===== src/rtl/pad_frame_rx_if.sv =====
// Core-facing receive interface of pad_frame_rx.
// Handshake: rx_valid high means rx_data holds an unconsumed word; the word is
// taken on any rising CK edge where rx_valid=1 and rx_ready=1. rx_data is
// stable while rx_valid=1. frame_err/overrun/parity_err are one-cycle pulses.
// master = receiver (drives the word), slave = core (drives rx_ready).
interface pad_frame_rx_if #(
  parameter int DATA_W = 8
);
  logic [DATA_W-1:0] rx_data;
  logic              rx_valid;
  logic              rx_ready;
  logic              frame_err;
  logic              overrun;
  logic              parity_err;

  modport master (
    output rx_data, rx_valid, frame_err, overrun, parity_err,
    input  rx_ready
  );

  modport slave (
    input  rx_data, rx_valid, frame_err, overrun, parity_err,
    output rx_ready
  );
endinterface


===== src/rtl/pad_frame_rx.sv =====
// pad_frame_rx: core-side receiver of the single-wire half-duplex pad link.
// Synchronizes pad_c, deserializes start/data(LSB first)/[parity]/stop frames,
// hands the word to the core and drives a one-cycle ACK(0)/NAK(1) back onto
// the pad between released-line turnaround gaps.
// Optional feature macro: PAD_FRAME_RX_PARITY_EN adds an even-parity bit
// (PAR state) between the data bits and the stop bit.
// dbg_state exposes the FSM state for checkers.
module pad_frame_rx #(
  parameter int DATA_W      = 8,
  parameter int SYNC_STAGES = 2,
  parameter int TURN_CYC    = 1
) (
  input  logic                CK,
  input  logic                RN,
  input  logic                pad_c,
  output logic                pad_i,
  output logic                pad_oen,
  output logic [2:0]          dbg_state,
  pad_frame_rx_if.master      rx_if
);

  localparam int CW = (DATA_W > 1) ? $clog2(DATA_W) : 1;
  localparam int TW = (TURN_CYC > 1) ? $clog2(TURN_CYC) : 1;

  typedef enum logic [2:0] {
    S_IDLE  = 3'd0,
    S_DATA  = 3'd1,
    S_PAR   = 3'd2,
    S_STOP  = 3'd3,
    S_TURN1 = 3'd4,
    S_ACK   = 3'd5,
    S_TURN2 = 3'd6
  } state_t;

  state_t                   state_q, state_d;
  logic [SYNC_STAGES-1:0]   sync_q, sync_d;
  logic [CW-1:0]            cnt_q, cnt_d;
  logic [TW-1:0]            tcnt_q, tcnt_d;
  logic [DATA_W-1:0]        shift_q, shift_d;
  logic [DATA_W-1:0]        rx_data_q, rx_data_d;
  logic                     rx_valid_q, rx_valid_d;
  logic                     nak_q, nak_d;
  logic                     frame_err_q, frame_err_d;
  logic                     overrun_q, overrun_d;
  logic                     parity_err_q, parity_err_d;
  logic                     pad_i_q, pad_i_d;
  logic                     pad_oen_q, pad_oen_d;
  logic                     s;
  logic                     par_bad;
`ifdef PAD_FRAME_RX_PARITY_EN
  logic                     par_q, par_d;
`endif

  // Synchronizer shift: pad_c enters at bit 0, s is the last stage.
  always_comb begin
    sync_d = {sync_q[SYNC_STAGES-2:0], pad_c};
  end

  assign s = sync_q[SYNC_STAGES-1];

`ifdef PAD_FRAME_RX_PARITY_EN
  assign par_bad = ^{shift_q, par_q};
`else
  assign par_bad = 1'b0;
`endif

  // Next-state, datapath and registered-output decode.
  always_comb begin
    state_d      = state_q;
    cnt_d        = cnt_q;
    tcnt_d       = tcnt_q;
    shift_d      = shift_q;
    rx_data_d    = rx_data_q;
    rx_valid_d   = rx_valid_q;
    nak_d        = nak_q;
    frame_err_d  = 1'b0;
    overrun_d    = 1'b0;
    parity_err_d = 1'b0;
`ifdef PAD_FRAME_RX_PARITY_EN
    par_d        = par_q;
`endif
    // Consumption; a load in STOP below overrides it on the same edge.
    if (rx_valid_q && rx_if.rx_ready) rx_valid_d = 1'b0;

    case (state_q)
      S_IDLE: begin
        if (!s) begin
          state_d = S_DATA;
          cnt_d   = '0;
        end
      end
      S_DATA: begin
        shift_d[cnt_q] = s;
        if (cnt_q == CW'(DATA_W - 1)) begin
`ifdef PAD_FRAME_RX_PARITY_EN
          state_d = S_PAR;
`else
          state_d = S_STOP;
`endif
        end else begin
          cnt_d = cnt_q + CW'(1);
        end
      end
`ifdef PAD_FRAME_RX_PARITY_EN
      S_PAR: begin
        par_d   = s;
        state_d = S_STOP;
      end
`endif
      S_STOP: begin
        state_d = S_TURN1;
        tcnt_d  = '0;
        // Priority: framing, then parity, then overrun; only one pulse.
        if (!s) begin
          frame_err_d = 1'b1;
          nak_d       = 1'b1;
        end else if (par_bad) begin
          parity_err_d = 1'b1;
          nak_d        = 1'b1;
        end else if (rx_valid_q && !rx_if.rx_ready) begin
          overrun_d = 1'b1;
          nak_d     = 1'b1;
        end else begin
          rx_data_d  = shift_q;
          rx_valid_d = 1'b1;
          nak_d      = 1'b0;
        end
      end
      S_TURN1: begin
        if (tcnt_q == TW'(TURN_CYC - 1)) begin
          state_d = S_ACK;
          tcnt_d  = '0;
        end else begin
          tcnt_d = tcnt_q + TW'(1);
        end
      end
      S_ACK: begin
        state_d = S_TURN2;
        tcnt_d  = '0;
      end
      S_TURN2: begin
        if (tcnt_q == TW'(TURN_CYC - 1)) begin
          state_d = S_IDLE;
          tcnt_d  = '0;
        end else begin
          tcnt_d = tcnt_q + TW'(1);
        end
      end
      default: state_d = S_IDLE;
    endcase

    // Pad controls are decoded from the next state so the flops drive the pad directly.
    pad_oen_d = (state_d != S_ACK);
    pad_i_d   = (state_d == S_ACK) ? nak_q : 1'b1;
  end

  // State and datapath registers; reset releases the pad at once.
  always_ff @(posedge CK or negedge RN) begin
    if (!RN) begin
      state_q      <= S_IDLE;
      sync_q       <= '1;
      cnt_q        <= '0;
      tcnt_q       <= '0;
      shift_q      <= '0;
      rx_data_q    <= '0;
      rx_valid_q   <= 1'b0;
      nak_q        <= 1'b1;
      frame_err_q  <= 1'b0;
      overrun_q    <= 1'b0;
      parity_err_q <= 1'b0;
      pad_i_q      <= 1'b1;
      pad_oen_q    <= 1'b1;
`ifdef PAD_FRAME_RX_PARITY_EN
      par_q        <= 1'b0;
`endif
    end else begin
      state_q      <= state_d;
      sync_q       <= sync_d;
      cnt_q        <= cnt_d;
      tcnt_q       <= tcnt_d;
      shift_q      <= shift_d;
      rx_data_q    <= rx_data_d;
      rx_valid_q   <= rx_valid_d;
      nak_q        <= nak_d;
      frame_err_q  <= frame_err_d;
      overrun_q    <= overrun_d;
      parity_err_q <= parity_err_d;
      pad_i_q      <= pad_i_d;
      pad_oen_q    <= pad_oen_d;
`ifdef PAD_FRAME_RX_PARITY_EN
      par_q        <= par_d;
`endif
    end
  end

  assign pad_i            = pad_i_q;
  assign pad_oen          = pad_oen_q;
  assign dbg_state        = state_q;
  assign rx_if.rx_data    = rx_data_q;
  assign rx_if.rx_valid   = rx_valid_q;
  assign rx_if.frame_err  = frame_err_q;
  assign rx_if.overrun    = overrun_q;
  assign rx_if.parity_err = parity_err_q;

endmodule


===== src/flat_wrapper.sv =====
// flat-port wrapper written by rule: the top's interface ports become plain ports
module pad_frame_rx_flat 
#(
  parameter int DATA_W      = 8,
  parameter int SYNC_STAGES = 2,
  parameter int TURN_CYC    = 1
)
  (CK, RN, pad_c, pad_i, pad_oen, dbg_state, rx_if_rx_data, rx_if_rx_valid, rx_if_frame_err, rx_if_overrun, rx_if_parity_err, rx_if_rx_ready);
  pad_frame_rx_if #(.DATA_W(DATA_W)) rx_if_i ();
  input  logic CK;
  input  logic RN;
  input  logic pad_c;
  output logic pad_i;
  output logic pad_oen;
  output logic [2:0] dbg_state;
  output wire logic [$bits(rx_if_i.rx_data)-1:0] rx_if_rx_data;
  output wire logic [$bits(rx_if_i.rx_valid)-1:0] rx_if_rx_valid;
  output wire logic [$bits(rx_if_i.frame_err)-1:0] rx_if_frame_err;
  output wire logic [$bits(rx_if_i.overrun)-1:0] rx_if_overrun;
  output wire logic [$bits(rx_if_i.parity_err)-1:0] rx_if_parity_err;
  input wire logic [$bits(rx_if_i.rx_ready)-1:0] rx_if_rx_ready;
  assign rx_if_rx_data = rx_if_i.rx_data;
  assign rx_if_rx_valid = rx_if_i.rx_valid;
  assign rx_if_frame_err = rx_if_i.frame_err;
  assign rx_if_overrun = rx_if_i.overrun;
  assign rx_if_parity_err = rx_if_i.parity_err;
  assign rx_if_i.rx_ready = rx_if_rx_ready;
  pad_frame_rx #(.DATA_W(DATA_W), .SYNC_STAGES(SYNC_STAGES), .TURN_CYC(TURN_CYC)) u_core (.CK(CK), .RN(RN), .pad_c(pad_c), .pad_i(pad_i), .pad_oen(pad_oen), .dbg_state(dbg_state), .rx_if(rx_if_i));
endmodule

===== config.mk =====
export PLATFORM = ihp-sg13g2
export DESIGN_NAME = pad_frame_rx_flat
export DESIGN_NICKNAME = d
export VERILOG_FILES = /design/src/rtl/pad_frame_rx_if.sv /design/src/rtl/pad_frame_rx.sv /design/src/flat_wrapper.sv
export SDC_FILE = /design/constraint.sdc
export NUM_CORES = 1
export LEC_CHECK = 0
export BUFFER_PORTS_ARGS = -buffer_cell sg13g2_buf_1
export CORE_UTILIZATION = 35
export DETAILED_ROUTE_END_ITERATION = 7
export HOLD_SLACK_MARGIN = 0.03
export SLEW_MARGIN = 30
export SYNTH_ARGS = -nofsm -noshare
export SYNTH_HDL_FRONTEND = slang
export SYNTH_SLANG_ARGS = --single-unit

===== constraint.sdc =====
create_clock -name CK -period 3.2 [get_ports CK]
set_clock_uncertainty 0.1 [all_clocks]
set_input_delay 0.32 -clock CK [delete_from_list [all_inputs] [get_ports CK]]
set_output_delay 0.32 -clock CK [all_outputs]
set_load 0.02 [all_outputs]

* Word level (Yosys, flattened, before mapping)
Index checks and enable logic that the tools add are counted.
** Cells by class
- Bitwise gates (word level) :: 1
- Magnitude comparators :: 2
- Muxes and demuxes :: 24
- Add/sub/neg operators :: 2
- Equal/unequal tests :: 10
- Reductions and logical operators :: 11
** Operators by type and width (number)
- 3-bit two-way mux :: 6
- 3-bit one-hot mux with 6 select lines :: 1
- 3-bit == test (second input constant) :: 5
- 1-bit two-way mux :: 13
- 8-bit bitwise mux :: 1
- 3-bit one-hot mux with 2 select lines :: 1
- 3-bit AND reduction :: 2
- 3-bit by 4-bit < comparator with 1-bit output (second input constant) :: 1
- 2-bit != test (second input constant) :: 2
- 2-bit nonzero test :: 2
- 2-bit OR reduction :: 2
- 3-bit by 1-bit adder with 3-bit output (second input constant) :: 1
- 1-bit demux with 3-bit select :: 1
- 3-bit by 1-bit == test with 1-bit output (second input constant) :: 1
- 3-bit by 2-bit == test with 1-bit output (second input constant) :: 1
- 3-bit by 1-bit greater-or-equal comparator with 1-bit output (second input constant) :: 1
- 1-bit logical AND :: 3
- 3-bit logical NOT :: 1
- 3-bit != test (second input constant) :: 1
- 1-bit one-hot mux with 2 select lines :: 1
- 1-bit adder (second input constant) :: 1
- 1-bit logical NOT :: 1
- 1-bit inverter :: 1
** Word-level totals
- Input bits :: 4
- Word-level logic and storage cells :: 62
- Register bits :: 31

* Logic depth before layout (Yosys ltp)
Gate-level depths: netlist of the first run.
- Depth in word-level cells :: 5
- Depth in mapped cells :: 5

* Worst setup path after synthesis of the first run
Ideal clock, no wire load.
- Kind :: register -> register
- From :: register u_core.state_q[0], in the netlist u_core.dbg_state[0]
- To :: register u_core.rx_data_q[0], in the netlist u_core.rx_if.rx_data[0]
- Slack :: 1.992 ns
- Data arrival time :: 0.985 ns
- Required time :: 2.978 ns
- Period minus slack after synthesis :: 1.208 ns
- Library setup time :: 0.122 ns
- Cell stages (with the launch flop) :: 6
- Cell sequence :: dfrbpq_1 > buf_8 > nand3b_1 > buf_4 > nor3_2 > mux2_1
** Between the ends
- Longest elaborated chain between the ends :: 2
** RTL lines
- start: declaration :: line pad_frame_rx.sv:35 : state_t state_q, state_d;
- start signal: assignment :: line pad_frame_rx.sv:177 : state_q <= state_d;
- 3-bit by 2-bit == test with 1-bit output :: line pad_frame_rx.sv:85 : case (state_q)
- 3-bit AND reduction (no line)
- end signal: assignment :: line pad_frame_rx.sv:182 : rx_data_q <= rx_data_d;
- end: declaration :: line pad_frame_rx.sv:40 : logic [DATA_W-1:0] rx_data_q, rx_data_d;
No other way between the ends.
A chain may end at the register's enable or synchronous reset.

* Worst setup path in the final report of the first run
- From :: register u_core.state_q[2], in the netlist u_core.dbg_state[2]
- To :: register u_core.rx_data_q[7], in the netlist u_core.rx_if.rx_data[7]
Same word-level chain as after synthesis.

==> impl_metrics.tcl, run 1 <==
set metrics [dict create \
    relSlewSlack_pct 88.8 \
    final_layout_size_suffix_gt1_share_pct 7.52 \
    grt_max_degree 9 \
    io_buffers 19 \
    grt_pass1_vias 852 \
    slowest_delay_ns 0.29 \
    startpoint_type "flip-flop" \
    grt_first_pass_wirelength_microns 5260 \
    crit_type "reg2reg" \
    gp_congestion 0.470 \
    drt_first_pass_iters 4 \
    cts_tree "done" \
    floorplan.rows 20 \
    cts-hold-fix-buffers 0 \
    max_freq_mhz 709 \
    clk_latency_ns 0.21 \
    drtAntennaViolNets 0 \
    worst_pin_slew_ns 0.281 \
    yosys_warnings 1 \
    final_common_cell "dfrbpq_1" \
    place_hpwl_microns 2390 \
    status "finished, final reports clean" \
    cts.sinks 30 \
    finalCriticalPeriod_ns 1.41 \
    crit_path_max_fanout 8 \
    cp_data_arrival_time_ns 1.41 \
    leakage_nw 229 \
    drv_cap 0 \
    hp-class "reg2reg" \
    drtIter0Drc 70 \
    syn-mean-instance-area_sq_um 22.3 \
    total_power_mw 1.24 \
    p_per_area_mw_per_mm2 487 \
    endpoint_kind "flip-flop" \
    die_x_microns 116 \
    synthMuxAreaShare_pct 12.8 \
    fill_cells 376 \
    routed_wl_microns 3250 \
    core_sq_mm 0.00606 \
    syn_nets 106 \
    rsz0062_at_grt "false" \
    start_util_pct 37.5 \
    synth_compound_area_share_pct 5.26 \
    num_io_pins 21 \
    period_share_pct 44.1 \
    grt_usage_pct 3.72 \
    drv_slew 0 \
    ir_drop_mv 2.02 \
    diodes 0 \
    clockBufferDepth 2 \
    tns_ns 0 \
    die_h_microns 116 \
    syn-cell-area_sq_mm 0.00228 \
    ys_types 24 \
    post_cts_resized 0 \
    ys_seq_area_share_pct 64.6 \
    root_buffer "buf_4" \
    taps 0 \
    mostFrequentLayoutCells "dfrbpq_1, buf_1, mux2_1, inv_1, buf_4" \
    dieArea_sq_mm 0.0134 \
    drc 0 \
    cts_buffers 9 \
    h-tree-depth 3 \
    synth_xor_area_share_pct 0 \
    yosys.area_share.simple_pct 12.4 \
    via_per_inst 5.93 \
    netlist_instances 102 \
    drv_fanout 0 \
    hold_violations 0 \
    cts.clk_slew.worst_paths_ns 0.04 \
    setup_viol 0 \
    cp_data_required_time_ns 3.20 \
    final_nets 137 \
    overflow 0 \
    antenna_found_initial 0 \
    crit_chain "nand3b_1, nor3_2, buf_1, mux2_1" \
    postCtsSetupBuffers 0 \
    syn2layout_area_growth_pct 11.6 \
    ys_ff_latch 30 \
    post_drt_wl_per_cell_microns 24.5 \
    synth_comb_area_leader "multiplexers" \
    vias 789 \
    cp_slowest_cell "nand3b_1" \
]
flip-flops by register name, summed over array words and instances (netlist names):
register and flops:
u_core.rx_if.frame_err 1, u_core.cnt_q 3, u_core.rx_if.overrun 1, u_core.nak_q 1
u_core.sync_q 2, u_core.shift_q 8, u_core.rx_if.rx_data 8, u_core.pad_oen 1
u_core.rx_if.rx_valid 1, u_core.dbg_state 3, u_core.pad_i 1
worst paths after layout:
check                                         start                 endpoint  slack [ns]  cells past startpoint
worst max-delay path            u_core.dbg_state[2]  u_core.rx_if.rx_data[7]        1.79                      4
worst min-delay path               u_core.sync_q[0]         u_core.sync_q[1]         0.1                      0
worst max register to register  u_core.dbg_state[2]  u_core.rx_if.rx_data[7]        1.79                      4
worst min register to register     u_core.sync_q[0]         u_core.sync_q[1]         0.1                      0
max in group asynchronous                        RN             u_core.pad_i        2.06                      4
min in group asynchronous                        RN          u_core.cnt_q[1]        0.21                      1
cells in the mapped netlist:
cell type / instances / area share, %
dfrbpq_1: 30 / 65
nor2b_1: 2 / 0.80
buf_8: 1 / 1.0
or2_1: 1 / 0.40
a21o_1: 1 / 0.56
nand3_1: 1 / 0.40
o21ai_1: 6 / 2.4
nor3_2: 1 / 0.72
nor3_1: 4 / 1.6
nor4_1: 4 / 1.9
a22oi_1: 1 / 0.48
nand4_1: 3 / 1.4
buf_1: 4 / 1.3
buf_4: 1 / 0.64
nand2b_1: 3 / 1.2
a221oi_1: 1 / 0.64
nor2_1: 5 / 1.6
inv_1: 7 / 1.7
tielo: 1 / 0.32
mux2_1: 16 / 13
and2_1: 3 / 1.2
nand3b_1: 1 / 0.56
a21oi_1: 3 / 1.2
nand2_1: 2 / 0.64
cell type report:
type | count | area [sq um] | area share [%]
tie | 1 | 7.26 | 0.286
timing repair buffer | 26 | 189 | 7.43
inverter | 7 | 38.1 | 1.50
multi-input combinational | 58 | 693 | 27.3
clock buffer | 9 | 131 | 5.15
sequential | 30 | 1470 | 57.9
clock inverter | 2 | 10.9 | 0.429
metrics by stage:
| stage | utilization, % | area [sq um] | instances | hold slack (ns) | setup slack [ns] |
|---|---|---|---|---|---|
| floorplan | - | 2280 | 102 | 0.0836 | 1.99 |
| global placement | 39.6 | 2400 | 122 | 0.0850 | 1.83 |
| detailed placement | 39.6 | 2400 | 122 | 0.0872 | 1.82 |
| CTS | 41.9 | 2540 | 133 | 0.0974 | 1.78 |
| global route | 41.9 | 2540 | 133 | 0.0956 | 1.66 |
| finish | 41.9 | 2540 | 133 | 0.0956 | 1.79 |
where the power goes:
group	switching, mW	total (mW)	internal [mW]
Clock	0.0852	0.190	0.104
Sequential	0.0673	0.777	0.709
Combinational	0.146	0.270	0.123
Total	0.299	1.24	0.937
critical path: cells and delay by family, from the launching register on:
family | cells | cell delay (ns)
buffers and inverters | 1 | 0.22
muxes | 1 | 0.19
DFF | 1 | 0.24
and+or+nand+nor | 2 | 0.54
layer usage:
| layer | global-route usage (%) | wire [microns] |
|---|---|---|
| Metal4 | 0 | 16 |
| Metal3 | 5.66 | 1460 |
| Metal2 | 9.73 | 1780 |
| Metal5 | 0 | 0 |
cells by family after synthesis:
logic type      after synthesis
compound gates               12
other cells                   1
buf+inv                      13
flops                        30
mux                          16
simple gates                 30
No activity file was read; power rests on OpenSTA's default activity.
==> run 2, diff against run 1 <==
Clock period 3.2 ns to 1.15 ns, I/O delays scaled along.
==> run 2 against run 1 <==
Non-clock buffer count grew 3. Maximum frequency rose by 35%. Register-to-register slack worse by 1.7 ns. Via count shrank 0.76%. Total power grew to 2.8 times the previous value. Die area did not move. Final area increased by 3.7%. Worst hold slack lost 0.0015 ns. Critical path type unchanged. Critical endpoint is now u_core.rx_if.rx_data[3]. Highest routed layer unchanged.
==> impl_metrics.tcl, run 2 (synthesis results as in run 1) <==
set metrics [dict create \
    syn2layout_area_growth_pct 15.7 \
    overflow 0 \
    fill_cells 373 \
    die_x_microns 116 \
    cp_slowest_cell "dfrbpq_1" \
    start_util_pct 37.5 \
    rsz0062_at_grt "false" \
    max_freq_mhz 959 \
    drtAntennaViolNets 0 \
    clk_latency_ns 0.21 \
    via_per_inst 5.55 \
    cts_tree "done" \
    clockBufferDepth 2 \
    io_buffers 19 \
    final_common_cell "buf_1" \
    slowest_delay_ns 0.23 \
    grt_max_degree 9 \
    routed_wl_microns 3250 \
    h-tree-depth 3 \
    drv_cap 0 \
    p_per_area_mw_per_mm2 1330 \
    ir_drop_mv 7.61 \
    dpl_worst_slack_ns 0.102 \
    drv_slew 0 \
    setup_viol 0 \
    dieArea_sq_mm 0.0134 \
    drt_first_pass_iters 4 \
    final_nets 140 \
    drc 0 \
    floorplan.rows 20 \
    taps 0 \
    period_share_pct 90.7 \
    hold_start "u_core.sync_q[0]" \
    place_inst 123 \
    place_hpwl_microns 2360 \
    cts_buffers 9 \
    finalCriticalPeriod_ns 1.04 \
    multi_input_area_sq_um 693 \
    mostFrequentLayoutCells "buf_1, dfrbpq_1, mux2_1, inv_1, buf_4" \
    reg2reg_from "u_core.dbg_state[2]" \
    rrSetupSlack_ns 0.11 \
    crit_type "reg2reg" \
    holdPathEnd "u_core.sync_q[1]" \
    hp-class "reg2reg" \
    post_drt_wl_per_cell_microns 23.0 \
    num_io_pins 21 \
    path_buf_inv 1 \
    layout.cells.non_filler 141 \
    status "finished, final reports clean" \
    reg2reg_depth 4 \
    regArea_sq_mm 0.00147 \
    cts-hold-fix-buffers 2 \
    root_buffer "buf_4" \
    cts.clk_slew.worst_paths_ns 0.04 \
    grt_pass1_vias 866 \
    endpoint_kind "flip-flop" \
    relSlewSlack_pct 89.0 \
    cp_data_arrival_time_ns 1.04 \
    startpoint_type "flip-flop" \
    worst_pin_slew_ns 0.276 \
    crit_chain "nand3b_1, nor3_2, buf_8, mux2_1" \
    cp_data_required_time_ns 1.15 \
    gp_congestion 0.476 \
    postCtsSetupBuffers 0 \
    hold_violations 0 \
    reg2reg_to "u_core.rx_if.rx_data[3]" \
    grt_usage_pct 3.73 \
    drtIter0Drc 42 \
    core_sq_mm 0.00606 \
    crit_path_max_fanout 8 \
    leakage_nw 225 \
    cts.sinks 30 \
    antenna_found_initial 0 \
    final_layout_size_suffix_gt1_share_pct 8.51 \
    die_h_microns 116 \
    timing.final.ws_setup_ns 0.107 \
    critPathTopFamily "simple AND/OR/NAND/NOR gates" \
    min_path_cells 0 \
    drv_fanout 0 \
    diodes 0 \
    post_cts_resized 0 \
    vias 783 \
    grt_first_pass_wirelength_microns 5280 \
]
==> run 2: worst max path at each step <==
| stage | from | to | cells after the start |
|---|---|---|---|
| 2_1_floorplan | u_core.dbg_state[0] | u_core.rx_if.rx_data[0] | 5 |
| 3_3_place_gp | u_core.dbg_state[2] | u_core.shift_q[5] | 3 |
| 3_5_place_dp | u_core.dbg_state[2] | u_core.rx_if.rx_data[5] | 4 |
| 4_1_cts | u_core.dbg_state[2] | u_core.rx_if.rx_data[5] | 4 |
| 5_1_grt | u_core.dbg_state[2] | u_core.shift_q[2] | 3 |
| 6_report | u_core.dbg_state[2] | u_core.rx_if.rx_data[3] | 4 |
==> run 2: through the flow <==
| step | TNS (ns) | power [mW] | hold WS (ns) | util (%) | cell area (sq um) |
|---|---|---|---|---|---|
| 2_1_floorplan | -0.210 | 2.74 | 0.0658 | - | 2280 |
| 3_3_place_gp | 0 | 2.93 | 0.0868 | 40.0 | 2420 |
| 3_5_place_dp | 0 | 2.95 | 0.0888 | 40.0 | 2420 |
| 4_1_cts | 0 | 3.55 | 0.0977 | 43.4 | 2630 |
| 5_1_grt | 0 | 3.72 | 0.106 | 43.4 | 2630 |
| 6_report | 0 | 3.51 | 0.0941 | 43.4 | 2630 |
==> run 2: area by class of cell <==
class	instances	share of cell area, %
Clock buffer	14	6.34
Clock inverter	2	0.414
Timing Repair Buffer	29	9.30
Inverter	7	1.45
Tie cell	1	0.276
Multi-Input combinational cell	58	26.3
Sequential cell	30	55.9
==> run 2: worst reg2reg max path: cells and delay by family, from the launching register on <==
family | cells | stage delay [ns]
buffers and inverters | 1 | 0.13
flip-flops | 1 | 0.23
multiplexers | 1 | 0.16
AND/OR/NAND/NOR | 2 | 0.31
==> run 2: report_power, final <==
| part | switching [mW] | internal [mW] |
|---|---|---|
| Combinational | 0.406 | 0.357 |
| Clock | 0.251 | 0.339 |
| Sequential | 0.183 | 1.98 |
| Total | 0.841 | 2.67 |
==> run 2: per-layer routing <==
| metal | track usage [%] | vias up | wire length, microns |
|---|---|---|---|
| Metal1 | - | 447 | - |
| Metal2 | 9.07 | 331 | 1870 |
| Metal3 | 6.21 | 5 | 1370 |
| Metal4 | 0 | 0 | 10 |
| Metal5 | 0 | - | 0 |
==> run 3, diff against run 2 <==
Settings changed: CORE_UTILIZATION 35 to 49, PLACE_DENSITY set to 0.72.
==> run 3 against run 2 <==
Clock-buffer cell count stayed put. Clock power is 24% lower. Total power is 3.3% lower. Via count is 6.3% higher. Worst hold slack worse by 0.012 ns. Critical path depth is 1 lower. Worst setup slack worse by 0.030 ns. Wire length hardly changed. Sequential share of layout area is 0.31 points higher. First-iteration DRC count is 52% higher. Global-route usage is 1.0 points higher. Core utilization is 17 points higher.
==> impl_metrics.tcl, run 3 (synthesis results as in run 1) <==
set metrics [dict create \
    routed_wl_microns 3250 \
    root_buffer "buf_2" \
    ir_drop_mv 10.4 \
    antenna_found_initial 0 \
    hp-class "in2async" \
    startpoint_type "flip-flop" \
    dpl_worst_slack_ns 0.104 \
    drc 0 \
    clockBufferDepth 2 \
    crit_path_max_fanout 8 \
    syn2layout_area_growth_pct 15.1 \
    slowest_delay_ns 0.24 \
    start_util_pct 52.3 \
    place_hpwl_microns 2240 \
    drv_slew 0 \
    cts_buffers 9 \
    cts_tree "done" \
    cp_data_arrival_time_ns 1.09 \
    leakage_nw 123 \
    max_freq_mhz 932 \
    drv_cap 0 \
    post_drt_wl_per_cell_microns 22.9 \
    dieArea_sq_mm 0.0106 \
    status "finished, final reports clean" \
    cts.sinks 30 \
    drt_first_pass_iters 4 \
    grt_usage_pct 4.77 \
    floorplan.rows 17 \
    gp_congestion 0.474 \
    setup_viol 0 \
    die_x_microns 103 \
    p_per_area_mw_per_mm2 1300 \
    worst_pin_slew_ns 0.227 \
    grt_max_degree 9 \
    timing.final.ws_setup_ns 0.0772 \
    reg2reg_from "u_core.dbg_state[2]" \
    hold_violations 0 \
    drtIter0Drc 64 \
    vias 832 \
    critPathTopFamily "simple AND/OR/NAND/NOR gates" \
    crit_chain "or2_1, nor4_1, mux2_1" \
    diodes 0 \
    drv_fanout 0 \
    final_nets 141 \
    clk_latency_ns 0.23 \
    rrSetupSlack_ns 0.08 \
    io_buffers 19 \
    grt_pass1_vias 895 \
    via_per_inst 5.86 \
    postCtsSetupBuffers 0 \
    mostFrequentLayoutCells "buf_1, dfrbpq_1, mux2_1, buf_2, inv_1" \
    grt_first_pass_wirelength_microns 5290 \
    tns_ns 0 \
    taps 0 \
    rsz0062_at_grt "false" \
    relSlewSlack_pct 90.9 \
    overflow 0 \
    die_h_microns 103 \
    drtAntennaViolNets 0 \
    cp_slowest_cell "dfrbpq_1" \
    core_sq_mm 0.00435 \
    crit_type "reg2reg" \
    crit_path_start "u_core.dbg_state[2]" \
    finalCriticalPeriod_ns 1.07 \
    final_layout_size_suffix_gt1_share_pct 11.3 \
    path_buf_inv 0 \
    cp_data_required_time_ns 1.17 \
    period_share_pct 93.3 \
    endpoint_kind "flip-flop" \
    h-tree-depth 3 \
    num_io_pins 21 \
    cts.clk_slew.worst_paths_ns 0.06 \
]
## run 3: final timing paths
path / end / cells after the start
worst max-delay path: u_core.shift_q[4] / 3
worst min-delay path: u_core.dbg_state[0] / 1
worst max register to register: u_core.shift_q[4] / 3
worst min register to register: u_core.sync_q[1] / 0
max in group asynchronous: u_core.rx_if.rx_data[5] / 2
min in group CK: u_core.sync_q[1] / 0
## run 3: final cells by class
class,instances,area [sq um]
multi-input combinational,58,704
tie,1,7.26
inverter,7,38.1
fill,217,1730
clock buffer,14,118
sequential,30,1470
clock inverter,2,10.9
timing repair buffer,30,269
## run 3: report_power, final
part / internal [mW] / switching (mW)
registers: 1.97 / 0.189
clock network: 0.207 / 0.245
logic: 0.364 / 0.423
## run 3: timing repair
item	4_1_cts	5_1_grt
gates resized for setup	0	1
endpoints found under the setup margin	0	1
endpoints found under the hold margin	3	0
hold buffers	2	0
## run 3: per-layer routing
| metal | part of all wire, % | wire length [microns] | vias up | global-route usage [%] |
|---|---|---|---|---|
| Metal5 | 0 | 0 | - | 0 |
| Metal2 | 53 | 1730 | 379 | 11.8 |
| Metal4 | 1.0 | 34 | 0 | 0 |
| Metal3 | 46 | 1480 | 7 | 7.78 |
| Metal1 | - | - | 446 | - |
## run 3: per-stage QoR
step | cells | cell area [sq um] | hold slack [ns] | power (mW) | util (%)
floorplan | 102 | 2280 | 0.0658 | 2.74 | -
global placement | 124 | 2450 | 0.0850 | 2.94 | 56.2
detailed placement | 124 | 2450 | 0.0905 | 2.95 | 56.2
CTS | 142 | 2610 | 0.0779 | 3.42 | 59.9
global route | 142 | 2620 | 0.0648 | 3.59 | 60.2
finish | 142 | 2620 | 0.0818 | 3.40 | 60.2
